### src/rtl/bram_heap_pq.sv
// Binary-heap priority queue: keys live in a sync-read RAM, root mirrored in a register.
// Enqueue sifts up, dequeue/replace sift down; o_ready is low while a sift is in flight.
module bram_heap_pq #(
  parameter int unsigned QUEUE_SIZE = 15,
  parameter int unsigned DATA_WIDTH = 16,
  parameter int unsigned MIN_MODE   = 0
) (
  input  logic                                 CLK,
  input  logic                                 RSTn,
  input  logic                                 i_wrt,
  input  logic                                 i_read,
  input  logic [DATA_WIDTH-1:0]                i_data,
  output logic                                 o_ready,
  output logic                                 o_full,
  output logic                                 o_empty,
  output logic [$clog2(QUEUE_SIZE+1)-1:0]      o_count,
  output logic [DATA_WIDTH-1:0]                o_data,
  output logic                                 o_err
);

  localparam int unsigned NW = $clog2(QUEUE_SIZE + 1);
  // Wide enough for child indices up to 2*QUEUE_SIZE
  localparam int unsigned CW = $clog2(2 * QUEUE_SIZE + 1);
  localparam int unsigned AW = $clog2(QUEUE_SIZE);

  typedef enum logic [2:0] {IDLE, UP_RD, UP_CMP, DN_RD, DN_CMP, FINISH} state_e;

  state_e                state_q, state_d;
  logic [CW-1:0]         idx_q, idx_d;
  logic [DATA_WIDTH-1:0] x_q, x_d;
  logic [NW-1:0]         cnt_q, cnt_d;
  logic [NW-1:0]         cnt_new_q, cnt_new_d;
  logic                  ld_x_q, ld_x_d;
  logic [DATA_WIDTH-1:0] root_q, root_d;
  logic [DATA_WIDTH-1:0] data_q, data_d;
  logic                  ready_q, ready_d;
  logic                  full_q, full_d;
  logic                  empty_q, empty_d;
  logic                  err_q, err_d;

  logic [DATA_WIDTH-1:0] mem_q [QUEUE_SIZE];
  logic [DATA_WIDTH-1:0] rd_a_q, rd_b_q;
  logic [AW-1:0]         raddr_a, raddr_b, waddr;
  logic [DATA_WIDTH-1:0] wdata;
  logic                  we;

  logic [CW-1:0]         par_c, c1_c, c2_c, best_idx;
  logic                  c1_ok, c2_ok;
  logic [DATA_WIDTH-1:0] best_val;

  function automatic logic beats(input logic [DATA_WIDTH-1:0] a, input logic [DATA_WIDTH-1:0] b);
    return (MIN_MODE != 0) ? (a < b) : (a > b);
  endfunction

  assign par_c    = (idx_q - CW'(1)) >> 1;
  assign c1_c     = (idx_q << 1) + CW'(1);
  assign c2_c     = (idx_q << 1) + CW'(2);
  assign c1_ok    = c1_c < CW'(cnt_new_q);
  assign c2_ok    = c2_c < CW'(cnt_new_q);
  // Pick the right child only if it strictly beats the left one
  assign best_idx = (c2_ok && beats(rd_b_q, rd_a_q)) ? c2_c : c1_c;
  assign best_val = (c2_ok && beats(rd_b_q, rd_a_q)) ? rd_b_q : rd_a_q;

  always_comb begin
    state_d   = state_q;
    idx_d     = idx_q;
    x_d       = x_q;
    cnt_d     = cnt_q;
    cnt_new_d = cnt_new_q;
    ld_x_d    = 1'b0;
    root_d    = root_q;
    data_d    = data_q;
    full_d    = full_q;
    empty_d   = empty_q;
    err_d     = 1'b0;
    raddr_a   = '0;
    raddr_b   = '0;
    we        = 1'b0;
    waddr     = '0;
    wdata     = '0;

    case (state_q)
      IDLE: begin
        if (i_wrt || i_read) begin
          if (i_read && !i_wrt && empty_q) begin
            err_d = 1'b1;
          end else if (i_wrt && !i_read && full_q) begin
            err_d = 1'b1;
          end else if (i_wrt && (!i_read || empty_q)) begin
            x_d       = i_data;
            idx_d     = CW'(cnt_q);
            cnt_new_d = cnt_q + NW'(1);
            state_d   = UP_RD;
          end else if (i_wrt) begin
            x_d       = i_data;
            idx_d     = '0;
            cnt_new_d = cnt_q;
            state_d   = DN_RD;
          end else begin
            // Last key becomes the sift-down candidate; it arrives in DN_RD
            raddr_a   = AW'(cnt_q - NW'(1));
            ld_x_d    = 1'b1;
            idx_d     = '0;
            cnt_new_d = cnt_q - NW'(1);
            state_d   = (cnt_q == NW'(1)) ? FINISH : DN_RD;
          end
        end
      end
      UP_RD: begin
        if (idx_q == '0) begin
          state_d = FINISH;
        end else begin
          raddr_a = AW'(par_c);
          state_d = UP_CMP;
        end
      end
      UP_CMP: begin
        if (beats(x_q, rd_a_q)) begin
          we      = 1'b1;
          waddr   = AW'(idx_q);
          wdata   = rd_a_q;
          idx_d   = par_c;
          state_d = UP_RD;
        end else begin
          state_d = FINISH;
        end
      end
      DN_RD: begin
        raddr_a = (c1_c < CW'(QUEUE_SIZE)) ? AW'(c1_c) : '0;
        raddr_b = (c2_c < CW'(QUEUE_SIZE)) ? AW'(c2_c) : '0;
        if (ld_x_q) x_d = rd_a_q;
        state_d = DN_CMP;
      end
      DN_CMP: begin
        if (c1_ok && beats(best_val, x_q)) begin
          we      = 1'b1;
          waddr   = AW'(idx_q);
          wdata   = best_val;
          idx_d   = best_idx;
          state_d = DN_RD;
        end else begin
          state_d = FINISH;
        end
      end
      FINISH: begin
        if (cnt_new_q != '0) begin
          we    = 1'b1;
          waddr = AW'(idx_q);
          wdata = x_q;
        end
        cnt_d   = cnt_new_q;
        full_d  = (cnt_new_q == NW'(QUEUE_SIZE));
        empty_d = (cnt_new_q == '0);
        data_d  = (cnt_new_q == '0) ? '0 : ((idx_q == '0) ? x_q : root_q);
        state_d = IDLE;
      end
      default: state_d = IDLE;
    endcase

    // Track every write to slot 0 so the new root is known at FINISH
    if (we && (waddr == '0)) root_d = wdata;
    ready_d = (state_d == IDLE);
  end

  always_ff @(posedge CLK or negedge RSTn) begin
    if (!RSTn) begin
      state_q   <= IDLE;
      idx_q     <= '0;
      x_q       <= '0;
      cnt_q     <= '0;
      cnt_new_q <= '0;
      ld_x_q    <= 1'b0;
      root_q    <= '0;
      data_q    <= '0;
      ready_q   <= 1'b1;
      full_q    <= 1'b0;
      empty_q   <= 1'b1;
      err_q     <= 1'b0;
    end else begin
      state_q   <= state_d;
      idx_q     <= idx_d;
      x_q       <= x_d;
      cnt_q     <= cnt_d;
      cnt_new_q <= cnt_new_d;
      ld_x_q    <= ld_x_d;
      root_q    <= root_d;
      data_q    <= data_d;
      ready_q   <= ready_d;
      full_q    <= full_d;
      empty_q   <= empty_d;
      err_q     <= err_d;
    end
  end

  // Key storage: one write port, two registered read ports
  always_ff @(posedge CLK) begin
    if (we) mem_q[waddr] <= wdata;
    rd_a_q <= mem_q[raddr_a];
    rd_b_q <= mem_q[raddr_b];
  end

  assign o_ready = ready_q;
  assign o_full  = full_q;
  assign o_empty = empty_q;
  assign o_count = cnt_q;
  assign o_data  = data_q;
  assign o_err   = err_q;

endmodule

### config.mk
export PLATFORM = asap7
export DESIGN_NAME = bram_heap_pq
export DESIGN_NICKNAME = d
export VERILOG_FILES = /design/src/rtl/bram_heap_pq.sv
export SDC_FILE = /design/constraint.sdc
export NUM_CORES = 1
export LEC_CHECK = 0
export BUFFER_PORTS_ARGS = -buffer_cell BUFx3_ASAP7_75t_R
export CAP_MARGIN = 20
export CORE_ASPECT_RATIO = 0.5
export CORE_MARGIN = 1.2
export CORE_UTILIZATION = 55
export CORNER = BC
export CTS_CLUSTER_SIZE = 25
export DETAILED_ROUTE_END_ITERATION = 8
export MAX_ROUTING_LAYER = M5
export PLACE_DENSITY_LB_ADDON = 0.08
export SLEW_MARGIN = 20
export SYNTH_ARGS = -nofsm -noshare
export SYNTH_HDL_FRONTEND = slang
export SYNTH_SLANG_ARGS = --single-unit
### constraint.sdc
# times in ps, capacitances in fF
create_clock -name CLK -period 640 [get_ports CLK]
set_input_delay 32 -clock CLK [delete_from_list [all_inputs] [get_ports CLK]]
set_output_delay 32 -clock CLK [all_outputs]
set_load 10 [all_outputs]
==> Word level (Yosys, flattened, before mapping) <==
Memory sizes are Yosys's and may differ from the RTL's. A register that Yosys moved wholly into a read port is not among the register bits.
Cells that the tools add are included.
{ "word_totals": {"inputBits": 20, "register_bits": 69, "elab_cells": 128, "mem_bits_rw": 240, "memories": 1, "out_inout_bits": 24} }
{ "classes": {"bitwise_logic": 2, "mux": 64, "n_eq_ne": 14, "n_addsub": 5, "magnitude_cmp": 7, "reduce_logical": 23} }
{ "mem_list": {"columns": ["name", "depth", "width", "rd", "rd_clocked_by_memory_dff", "wr", "line_no", "text"], "rows": [
  ["mem_q", 15, 16, 2, 2, 1, "41", "logic [DATA_WIDTH-1:0] mem_q [QUEUE_SIZE];"]
]} }
{ "ops": {"columns": ["cell", "count"], "rows": [
  ["$mux W16", 12],
  ["$mux W4", 15],
  ["$gt A16 B16 Y1", 3],
  ["$pmux W16 S3", 1],
  ["$pmux W16 S2", 1],
  ["$mux W5", 6],
  ["$mux W3", 9],
  ["$pmux W4 S3", 2],
  ["$mux W1", 15],
  ["$pmux W3 S5", 1],
  ["$pmux W5 S3", 1],
  ["$ne A2 B2 Y1 const B", 6],
  ["$reduce_and A6 Y1", 2],
  ["$lt A5 B4 Y1", 2],
  ["$lt A5 B4 Y1 const B", 2],
  ["$logic_and A1 B1 Y1", 8],
  ["$logic_not A4 Y1", 2],
  ["$eq A3 B2 Y1 const B", 2],
  ["$eq A3 B3 Y1 const B", 2],
  ["$logic_not A3 Y1", 2],
  ["$add A5 B1 Y5 const B", 1],
  ["$add A5 B2 Y5 const B", 1],
  ["$logic_not A5 Y1", 1],
  ["$sub A5 B1 Y5 const B", 1],
  ["14 further kinds", 17]
]} }

==> Longest topological paths before layout <==
Gate-level depths: netlist (run 1).
{ "logic_depth": {"ltp_word": 10, "ltp_mapped": 19} }

==> Least setup slack after synthesis (run 1) <==
Ideal clock, no wire load.
{ "synth_path": {"kind": "flip-flop to flip-flop", "startpoint": "reg rd_a_q[7] (read register of mem_q)", "endpoint": "mem mem_q[10][3]", "setup_time_ps": 15.1, "t_required_ps": 624.9, "stages_incl_launch_ff": 20, "period_less_slack_ps": 452.4, "slack_ps": 187.6, "t_arrival_ps": 437.2, "cell_sequence": "DFFHQNx1 BUFx6f XNOR2x1 OA211x2 OA211x2 OA211x2 AO211x2 BUFx6f OA211x2 OR4x1 OR5x1 OR3x1 AO221x1 BUFx6f NAND2x2 BUFx6f OA21x2 BUFx6f BUFx12f OA31x2"} }
{ "synth_via": {"elab_chain_cells": 9} }
{ "synth_rtl": {"columns": ["element", "line_no", "text"], "rows": [
  ["from (decl)", "42", "logic [DATA_WIDTH-1:0] rd_a_q, rd_b_q;"],
  ["$gt A16 B16 Y1", "52", "return (MIN_MODE != 0) ? (a < b) : (a > b);"],
  ["$logic_and A1 B1 Y1", "62", "assign best_val = (c2_ok && beats(rd_b_q, rd_a_q)) ? rd_b_q : rd_a_q;"],
  ["$mux W16", "62", null],
  ["$gt A16 B16 Y1", "52", null],
  ["$logic_and A1 B1 Y1", "135", "if (c1_ok && beats(best_val, x_q)) begin"],
  ["$mux W1", "135", null],
  ["$pmux W1 S3", "82", "case (state_q)"],
  ["$mux W1", "197", "if (we) mem_q[waddr] <= wdata;"],
  ["$mux W1 (not written as such)", "197", null],
  ["to (decl)", "41", null]
]} }
Several ways; a longest one is shown, not always the timed one.

==> Worst setup path after layout (run 1) <==
{ "layout_path": {"startpoint": "reg rd_a_q[15] (read register of mem_q)", "endpoint": "reg root_q[7]"} }
{ "layout_via": {"elab_chain_cells": 9} }
{ "layout_rtl": {"columns": ["element", "line_no", "text"], "rows": [
  ["$gt A16 B16 Y1", "52", null],
  ["$logic_and A1 B1 Y1", "62", null],
  ["$mux W16", "62", null],
  ["$gt A16 B16 Y1", "52", null],
  ["$logic_and A1 B1 Y1", "135", null],
  ["$mux W4", "135", null],
  ["$pmux W4 S3", "82", null],
  ["$logic_not A4 Y1", "161", "if (we && (waddr == '0)) root_d = wdata;"],
  ["$logic_and A1 B1 Y1", "161", null],
  ["to (signal assigned)", "186", "root_q <= root_d;"],
  ["to (decl)", "34", "logic [DATA_WIDTH-1:0] root_q, root_d;"]
]} }
Several ways; a longest one is shown, not always the timed one.
A chain may end at the register's enable or synchronous reset.

==> flow_metrics.tcl, run 1 <==
set metrics [dict create \
    ff_latch_area_um2 105 \
    layout_commonest_cell "NAND2x1" \
    cp.arrival_ps 647 \
    grt_max_degree 70 \
    die_w_um 35.8 \
    r2r_slack_ps 51 \
    cts_tree "done" \
    place_inst 2424 \
    r2r_cells 14 \
    cts-buffers-inserted 18 \
    ys_async_sr_fraction_pct 20.2 \
    drv_cap 0 \
    dp_hpwl_mm 4.88 \
    clock-sinks 341 \
    setup_viol 0 \
    yosysWarnings 1 \
    ys_ff_latch 341 \
    leakagePower_nw 192 \
    post_drt_via_cell_ratio 8.82 \
    vias 21800 \
    holdPathStages 5 \
    cp-endpoint "root_q[7]$_DFFE_PN0P_" \
    cts_setup_buffers 0 \
    critPathKind "flop to flop" \
    drt_iter0_drc 593 \
    skew_ps 7.66 \
    final_cells 2468 \
    synth_top_area_share_pct 25.8 \
    htree_levels 1 \
    wirelength_mm 7.66 \
    drtAntennaViolNets 0 \
    postLayoutCellArea_um2 314 \
    worstSetupStartpoint "rd_a_q[15]$_DFF_P_" \
    fin_hold_ws_ps 5.15 \
    cts.clk_slew.worst_paths_ps 17 \
    worstMarginPinSlew_ps 236 \
    finalCriticalPeriod_ps 589 \
    grt_pass1_wl_mm 11.1 \
    fp.dieArea_um2 684 \
    slew_violations 0 \
    yosysUniqueCellTypes 43 \
    multi_input_area_um2 177 \
    nets 2325 \
    hold_viol 0 \
    rr_endpoint "root_q[7]$_DFFE_PN0P_" \
    drive_above_1_share_pct 37.1 \
    fin_tns_setup_ps 0 \
    avgRoutedWirePerCell_um 3.10 \
    ys.flop_type "DFFHQNx1" \
    num-fill-cells 2861 \
    netlist_instances 2341 \
    synth_largest_area_cell "DFFHQNx1" \
    status "finished clean" \
    port_buffers 43 \
    n_antenna_cell 0 \
    end_kind "flop" \
    fin_crit_sh_pct 92.0 \
    place_congestion 0.688 \
    start_util_pct 55.9 \
    worstSetupStartpointType "flop" \
    seq_area_frac_synth_pct 34.3 \
    rows 61 \
    worstPathMaxFanout 18 \
    p_per_area_mw_per_mm2 18700 \
    clk_latency_ps 70 \
    cts-resized-gates 0 \
    final_cell_mix "383 x NAND2x1, 272 x DFFHQNx1, 191 x OA21x2, 184 x INVx1, 178 x OA211x2" \
    rsz0062_at_grt "false" \
    setup_slack_ps 51.0 \
    root_buffer "BUFx8" \
    io_pins 44 \
    drc 0 \
    ir_drop_v 0.00595 \
    fmax_mhz 1700 \
    areaGrowthSynthToFinish_pct 2.08 \
    dpl-instance-area_um2 305 \
    drtPass1Iterations 4 \
    track_usage_pct 17.0 \
    min_path_type "input pin to flop" \
    dp_slack_ps 67.4 \
    synthTopCellsByArea "DFFHQNx1 26%, NAND2x1 11%, OA31x2 9.1%" \
    r2r-start "rd_a_q[15]$_DFF_P_" \
    grt_pass1_vias 18300 \
    core_area_um2 550 \
    gr-total-overflow 0 \
    syn-cell-area_um2 307 \
    cts_buffer_depth 3 \
    slew_headroom_pct 26.2 \
    syn_area_per_cell_um2 0.131 \
    worst_ep_required_time_ps 698 \
    ctsHoldBuffers 9 \
    fp.dieH_um 19.1 \
]
## through the flow
stage	total power [mW]	utilization (%)
6_report	5.86	57.0
5_1_grt	6.01	57.0
4_1_cts	5.82	56.9
3_5_place_dp	5.25	55.5
3_3_place_gp	5.24	55.5
2_1_floorplan	4.88	-
## how the worst min path moves through the flow
stage / startpoint / end / slack, ps
global route: i_data[13] / x_q[13]$_DFFE_PN0P_ / 2
CTS: RSTn / o_data[11]$_DFFE_PN0P_ / 0.1
finish: i_data[13] / x_q[13]$_DFFE_PN0P_ / 5
detailed placement: o_data[9]$_DFFE_PN0P_ / o_data[9]$_DFFE_PN0P_ / 39
floorplan: RSTn / o_empty$_DFFE_PN1P_ / 6
global placement: o_data[10]$_DFFE_PN0P_ / o_data[10]$_DFFE_PN0P_ / 38
## Yosys cell counts (13+ instances only)
cell type,count
AOI21x1,42
OAI22x1,35
NAND2x1,383
DFFASRHQNx1,69
INVx1,184
AND2x2,129
OR2x2,53
OR3x1,50
BUFx2,182
OA211x2,178
OAI21x1,23
NOR2x1,17
OA31x2,128
BUFx3,29
AO21x1,174
OR4x1,14
DFFHQNx1,272
XNOR2x2,21
AND4x1,13
AND3x1,55
OA21x2,191
## cell type report
| class | instances | area share [%] |
|---|---|---|
| inverters | 184 | 2.57 |
| tie cells | 69 | 0.963 |
| flip-flops and latches | 341 | 33.6 |
| multi-input cells | 1596 | 56.3 |
| clock inverters | 3 | 0.153 |
| clock buffers | 27 | 2.12 |
| well taps | 153 | 1.42 |
| repair buffers | 95 | 2.83 |
## registers in the layout, indices dropped and copies added (netlist names)
name	cells
root_q	16
ld_x_q	1
state_q	3
x_q	16
o_err	1
rd_b_q	16
mem_q	240
rd_a_q	16
o_ready	1
o_empty	1
idx_q	5
o_data	16
o_full	1
cnt_new_q	4
o_count	4
## worst max-delay path: stages (launching register included)
cell and delay (ps):
DFFHQNx1 63, XNOR2x1 27, AND4x1 26, AND3x1 24, OA211x2 25, AOI211x1 60, BUFx3 40, OA21x2 26
OR3x1 23, AOI221x1 13, AND5x1 35, AO221x1 57, AO31x2 59, BUFx3 42, OA31x2 29
## power by group
group	leakage, nW	total (mW)	switching [mW]	internal (mW)
sequential	45.9	1.93	0.440	1.49
combinational	140	3.35	1.66	1.69
clock	6.69	0.579	0.289	0.290
## logic make-up (layout without fill, tap and decap cells)
family | count (synthesis) | after routing | share of synthesized area, %
adder cells (fa/ha/maj) | 12 | 12 | 0.513
AND/OR/NAND/NOR | 734 | 734 | 21.3
other | 1 | 69 | 0.0142
XOR/XNOR | 29 | 29 | 1.55
flip-flops | 341 | 341 | 34.3
buffers and inverters | 403 | 309 | 8.18
AO/OA/AOI/OAI | 821 | 821 | 34.1
## metal layers
metal	track usage (%)	vias to the layer above	routed length [µm]
M1	-	7922	-
M6	-	0	0
M5	1.13	0	98
M7	-	-	0
M3	23.5	1483	3280
M4	3.45	89	953
M2	36.0	12300	3330
Note: power is estimated with default switching activity, not from simulation.
==> run 2, diff against run 1 <==
- CORE_UTILIZATION: 55 -> 25
==> flow_metrics.tcl, run 2 (synthesis results as in run 1) <==
set metrics [dict create \
    cp.arrival_ps 621 \
    final_cells 2581 \
    die_w_um 52.0 \
    combPwrFrac_pct 56.3 \
    cts.clk_slew.worst_paths_ps 13 \
    end_kind "flop" \
    drive_above_1_share_pct 38.1 \
    vias 22000 \
    areaGrowthSynthToFinish_pct 5.05 \
    cp_top_family "compound AO/OA/AOI/OAI gates" \
    critPathKind "flop to flop" \
    cts-resized-gates 0 \
    grt_max_degree 56 \
    finalCriticalPeriod_ps 566 \
    postLayoutCellArea_um2 323 \
    rows 91 \
    p_switching_mw 2.54 \
    slew_headroom_pct 23.9 \
    gr-total-overflow 0 \
    cts_buffer_depth 3 \
    crit_top_cell "OA211x2" \
    drc 0 \
    worstPathMaxFanout 32 \
    io_pins 44 \
    min_path_type "input pin to asynchronous set/reset pin" \
    p_clk_share_pct 12.7 \
    clk_latency_ps 69 \
    skew_ps 9.82 \
    seqPwrFrac_pct 31.0 \
    clock-sinks 341 \
    rsz0062_at_grt "false" \
    utilization_pct 26.5 \
    layout_commonest_cell "NAND2x1" \
    p_per_area_mw_per_mm2 19300 \
    fin_tns_setup_ps 0 \
    track_usage_pct 11.0 \
    place_congestion 0.640 \
    drv_cap 0 \
    post_drt_via_cell_ratio 8.53 \
    regMostFlops "mem_q" \
    setup_viol 0 \
    ctsHoldBuffers 9 \
    drtAntennaViolNets 0 \
    worst_ep_required_time_ps 695 \
    cts_tree "done" \
    num-fill-cells 5406 \
    avgRoutedWirePerCell_um 3.99 \
    hold_viol 0 \
    dpl-instance-area_um2 311 \
    fin_crit_sh_pct 88.4 \
    final_cell_mix "383 x NAND2x1, 272 x DFFHQNx1, 191 x OA21x2, 184 x INVx1, 178 x OA211x2" \
    start_util_pct 25.2 \
    worstSetupStartpoint "rd_a_q[7]$_DFF_P_" \
    multi_input_area_um2 177 \
    setup_slack_ps 74.3 \
    cts_setup_buffers 0 \
    core_area_mm2 0.00122 \
    r2r-start "rd_a_q[7]$_DFF_P_" \
    fmax_mhz 1770 \
    p_sw_share_pct 40.8 \
    grt_pass1_wl_mm 14.1 \
    worstPathCellList "XNOR2x1 > OA211x2 > OA211x2 > OA211x2 > AO211x2 > AND2x2 > OA211x2 > OR5x1 > OR3x1 > AO221x1 > BUFx3 > AO31x2 > NAND2x1 > OA31x2" \
    dp_slack_ps 90.9 \
    drtPass1Iterations 5 \
    fp.dieH_um 27.2 \
    path_depth 14 \
    htree_levels 1 \
    status "finished clean" \
    fp.dieArea_mm2 0.00141 \
    place_inst 2534 \
    n_antenna_cell 0 \
    drt_iter0_drc 434 \
    port_buffers 43 \
    slowest_delay_ps 60 \
    dp_hpwl_mm 7.01 \
    path_buf_inv 1 \
    p_int_mw 3.69 \
    cp_slowest_cell "DFFHQNx1" \
    ff_latch_area_um2 105 \
    slew_violations 0 \
    largest_register_ffs 240 \
    root_buffer "BUFx16f" \
    ir_drop_v 0.00367 \
    leakagePower_nw 201 \
    r2r_cells 14 \
    grt_pass1_vias 18900 \
    wirelength_mm 10.3 \
    nets 2359 \
    worstSetupStartpointType "flop" \
    worstMarginPinSlew_ps 244 \
    cts-buffers-inserted 20 \
]
-- run 2: changes by cell type in the layout (fill, tap and decap cells not counted), sizes merged --
| cell | change |
|---|---|
| INV | +4 |
| BUF | +34 |
-- run 2: path summary, 6_finish.rpt --
path,end,slack (ps)
max,mem_q[7][7]$_DFFE_PP_,74
max reg2reg,mem_q[7][7]$_DFFE_PP_,74
min in group CLK,x_q[8]$_DFFE_PN0P_,9
min reg2reg,o_data[9]$_DFFE_PN0P_,38
max in group asynchronous,root_q[14]$_DFFE_PN0P_,553
min,o_err$_DFF_PN0_,2
-- run 2: metal layers --
layer  part of all wire (%)  vias up  global-route usage [%]  wire length [µm]
M3                       44      842                    16.0              4580
M1                        -     7996                       -                 -
M2                       48    13100                    22.4              4990
M5                      1.5        0                   0.865               151
M4                      5.6       80                    1.85               580
M7                        0        -                       -                 0
M6                        0        0                       -                 0
-- run 2: power groups by stage --
stage | combinational, mW | sequential (mW) | clock, mW
global route | 3.66 | 1.96 | 0.830
detailed placement | 3.51 | 1.96 | 0
global placement | 3.51 | 1.97 | 0
finish | 3.51 | 1.93 | 0.789
floorplan | 3.05 | 1.83 | 0
CTS | 3.52 | 1.94 | 0.805
-- run 2: cell type report --
class | count | share of cell area [%]
clock buffer | 29 | 3.08
clock inverter | 7 | 0.244
inverter | 184 | 2.49
multi-input combinational | 1596 | 54.7
sequential | 341 | 32.7
tap | 228 | 2.06
tie | 69 | 0.935
timing repair buffer | 127 | 3.78
-- run 2: metrics by stage --
stage	hold WS (ps)	power (mW)
global placement	35.2	5.48
detailed placement	35.1	5.47
global route	3.68	6.46
finish	2.29	6.23
floorplan	6.21	4.88
CTS	0.119	6.26
-- run 2: worst reg2reg max path, delay by kind of cell, from the launching register on --
| family | cells | stage delay [ps] |
|---|---|---|
| AND/OR/NAND/NOR | 4 | 189 |
| buffers and inverters | 1 | 25 |
| AO/OA/AOI/OAI | 8 | 261 |
| flip-flops | 1 | 60 |
| XOR/XNOR | 1 | 24 |
==> run 3, diff against run 2 <==
- BUFFER_PORTS_ARGS: -buffer_cell BUFx3_ASAP7_75t_R -> not set
- DONT_BUFFER_PORTS: not set -> 1
==> flow_metrics.tcl, run 3 (synthesis results as in run 1) <==
set metrics [dict create \
    grt_pass1_wl_mm 13.9 \
    fin_tns_setup_ps 0 \
    final_cells 2546 \
    io_pins 44 \
    rows 91 \
    rsz0062_at_grt "false" \
    finalCriticalPeriod_ps 564 \
    final_cell_mix "383 x NAND2x1, 272 x DFFHQNx1, 191 x OA21x2, 184 x INVx1, 178 x OA211x2" \
    place_congestion 0.618 \
    min_path_type "input pin to flop" \
    avgRoutedWirePerCell_um 4.03 \
    postLayoutCellArea_um2 320 \
    core_area_mm2 0.00122 \
    place_inst 2482 \
    n_antenna_cell 0 \
    end_kind "flop" \
    wirelength_mm 10.3 \
    cp_top_family "compound AO/OA/AOI/OAI gates" \
    worstSetupStartpointType "flop" \
    slew_violations 0 \
    fmax_mhz 1770 \
    die_w_um 52.0 \
    setup_viol 0 \
    worstMarginPinSlew_ps 207 \
    dp_hpwl_mm 6.73 \
    slowest_delay_ps 60 \
    post_drt_via_cell_ratio 8.63 \
    start_util_pct 25.2 \
    fin_hold_ws_ps 9.73 \
    clock-sinks 341 \
    layout_commonest_cell "NAND2x1" \
    hold_viol 0 \
    p_per_area_mw_per_mm2 19300 \
    seqPwrFrac_pct 31.4 \
    fin_crit_sh_pct 88.1 \
    p_switching_mw 2.51 \
    cts-buffers-inserted 20 \
    htree_levels 1 \
    cp_slowest_cell "DFFHQNx1" \
    drtPass1Iterations 4 \
    areaGrowthSynthToFinish_pct 4.20 \
    grt_max_degree 85 \
    worst_ep_required_time_ps 690 \
    fp.dieH_um 27.2 \
    gr-total-overflow 0 \
    p_clk_share_pct 13.1 \
    worstPathMaxFanout 35 \
    vias 22000 \
    track_usage_pct 10.9 \
    skew_ps 8.84 \
    drtAntennaViolNets 0 \
    combPwrFrac_pct 55.5 \
    leakagePower_nw 199 \
    regMostFlops "mem_q" \
    path_buf_inv 2 \
    dpl-instance-area_um2 306 \
    cts_buffer_depth 3 \
    worstPathCellList "XNOR2x1 > OA211x2 > OA211x2 > OA211x2 > AO211x2 > AND2x2 > OA211x2 > OR5x1 > OR3x1 > AO221x1 > BUFx3 > AO31x2 > BUFx6f > NAND2x1 > OA21x2" \
    grt_pass1_vias 18700 \
    p_sw_share_pct 40.5 \
    slew_headroom_pct 35.3 \
    num-fill-cells 5412 \
    ir_drop_v 0.00336 \
    drv_cap 0 \
    clk_latency_ps 66 \
    drt_iter0_drc 503 \
    crit_top_cell "OA211x2" \
    status "finished clean" \
    drive_above_1_share_pct 37.2 \
    cp.arrival_ps 614 \
    largest_register_ffs 240 \
    root_buffer "BUFx16f" \
    nets 2326 \
    cts.clk_slew.worst_paths_ps 14 \
    drc 0 \
    fp.dieArea_mm2 0.00141 \
    p_int_mw 3.68 \
    critPathKind "flop to flop" \
    port_buffers 0 \
    cts_tree "done" \
]
-- run 3: final cells by class --
cell class	instances	area, µm²	share of cell area [%]
Clock buffer	30	10.6	3.30
Clock inverter	4	0.569	0.178
Inverter	184	8.05	2.51
Multi-Input combinational cell	1596	177	55.2
Sequential cell	341	105	33.0
Tap cell	228	6.65	2.08
Tie cell	69	3.02	0.943
Timing Repair Buffer	94	9.19	2.87
-- run 3: per-layer routing --
metal	up-vias	global-route usage, %	wire length (µm)	share of wire (%)
M7	-	-	0	0
M4	83	1.35	486	4.7
M5	0	0.709	124	1.2
M6	0	-	0	0
M3	768	16.4	4690	46
M2	13200	22.2	4960	48
M1	7930	-	-	-
-- run 3: timing repair --
item / CTS / global route
endpoints found under the hold margin: 85 / 0
endpoints found under the setup margin: 0 / 0
setup buffers: 0 / 0
hold buffers: 28 / 0
-- run 3: final timing paths --
check | startpoint | endpoint | slack [ps] | cells after the start
hold reg to reg | o_data[1]$_DFFE_PN0P_ | o_data[1]$_DFFE_PN0P_ | 39 | 1
min in group asynchronous | RSTn | x_q[3]$_DFFE_PN0P_ | 20 | 5
max in group asynchronous | RSTn | root_q[14]$_DFFE_PN0P_ | 561 | 5
setup reg to reg | rd_a_q[7]$_DFF_P_ | root_q[1]$_DFFE_PN0P_ | 76 | 15
setup / recovery | rd_a_q[7]$_DFF_P_ | root_q[1]$_DFFE_PN0P_ | 76 | 15
hold / removal | i_read | ld_x_q$_DFF_PN0_ | 10 | 3
-- run 3: through the flow --
stage | util [%] | setup WS, ps | power [mW]
2_1_floorplan | - | 188 | 4.88
3_3_place_gp | 25.1 | 89.3 | 5.40
3_5_place_dp | 25.2 | 87.5 | 5.39
4_1_cts | 26.3 | 87.3 | 6.21
5_1_grt | 26.3 | 59.1 | 6.40
6_report | 26.3 | 76.2 | 6.18
-- run 3: power groups by stage --
stage | registers (mW) | logic (mW) | clock network [mW]
final | 1.94 | 3.43 | 0.811
after global routing | 1.97 | 3.58 | 0.850
after CTS | 1.94 | 3.44 | 0.827
after detailed placement | 1.97 | 3.42 | 0
after global placement | 1.98 | 3.43 | 0
after floorplan | 1.83 | 3.05 | 0
-- run 3: worst register-to-register path, stage by stage (launching register included) --
cell and delay, ps:
DFFHQNx1 60, XNOR2x1 23, OA211x2 29, OA211x2 27, OA211x2 30, AO211x2 42
AND2x2 48, OA211x2 36, OR5x1 39, OR3x1 23, AO221x1 29, BUFx3 25
AO31x2 41, BUFx6f 35, NAND2x1 43, OA21x2 21
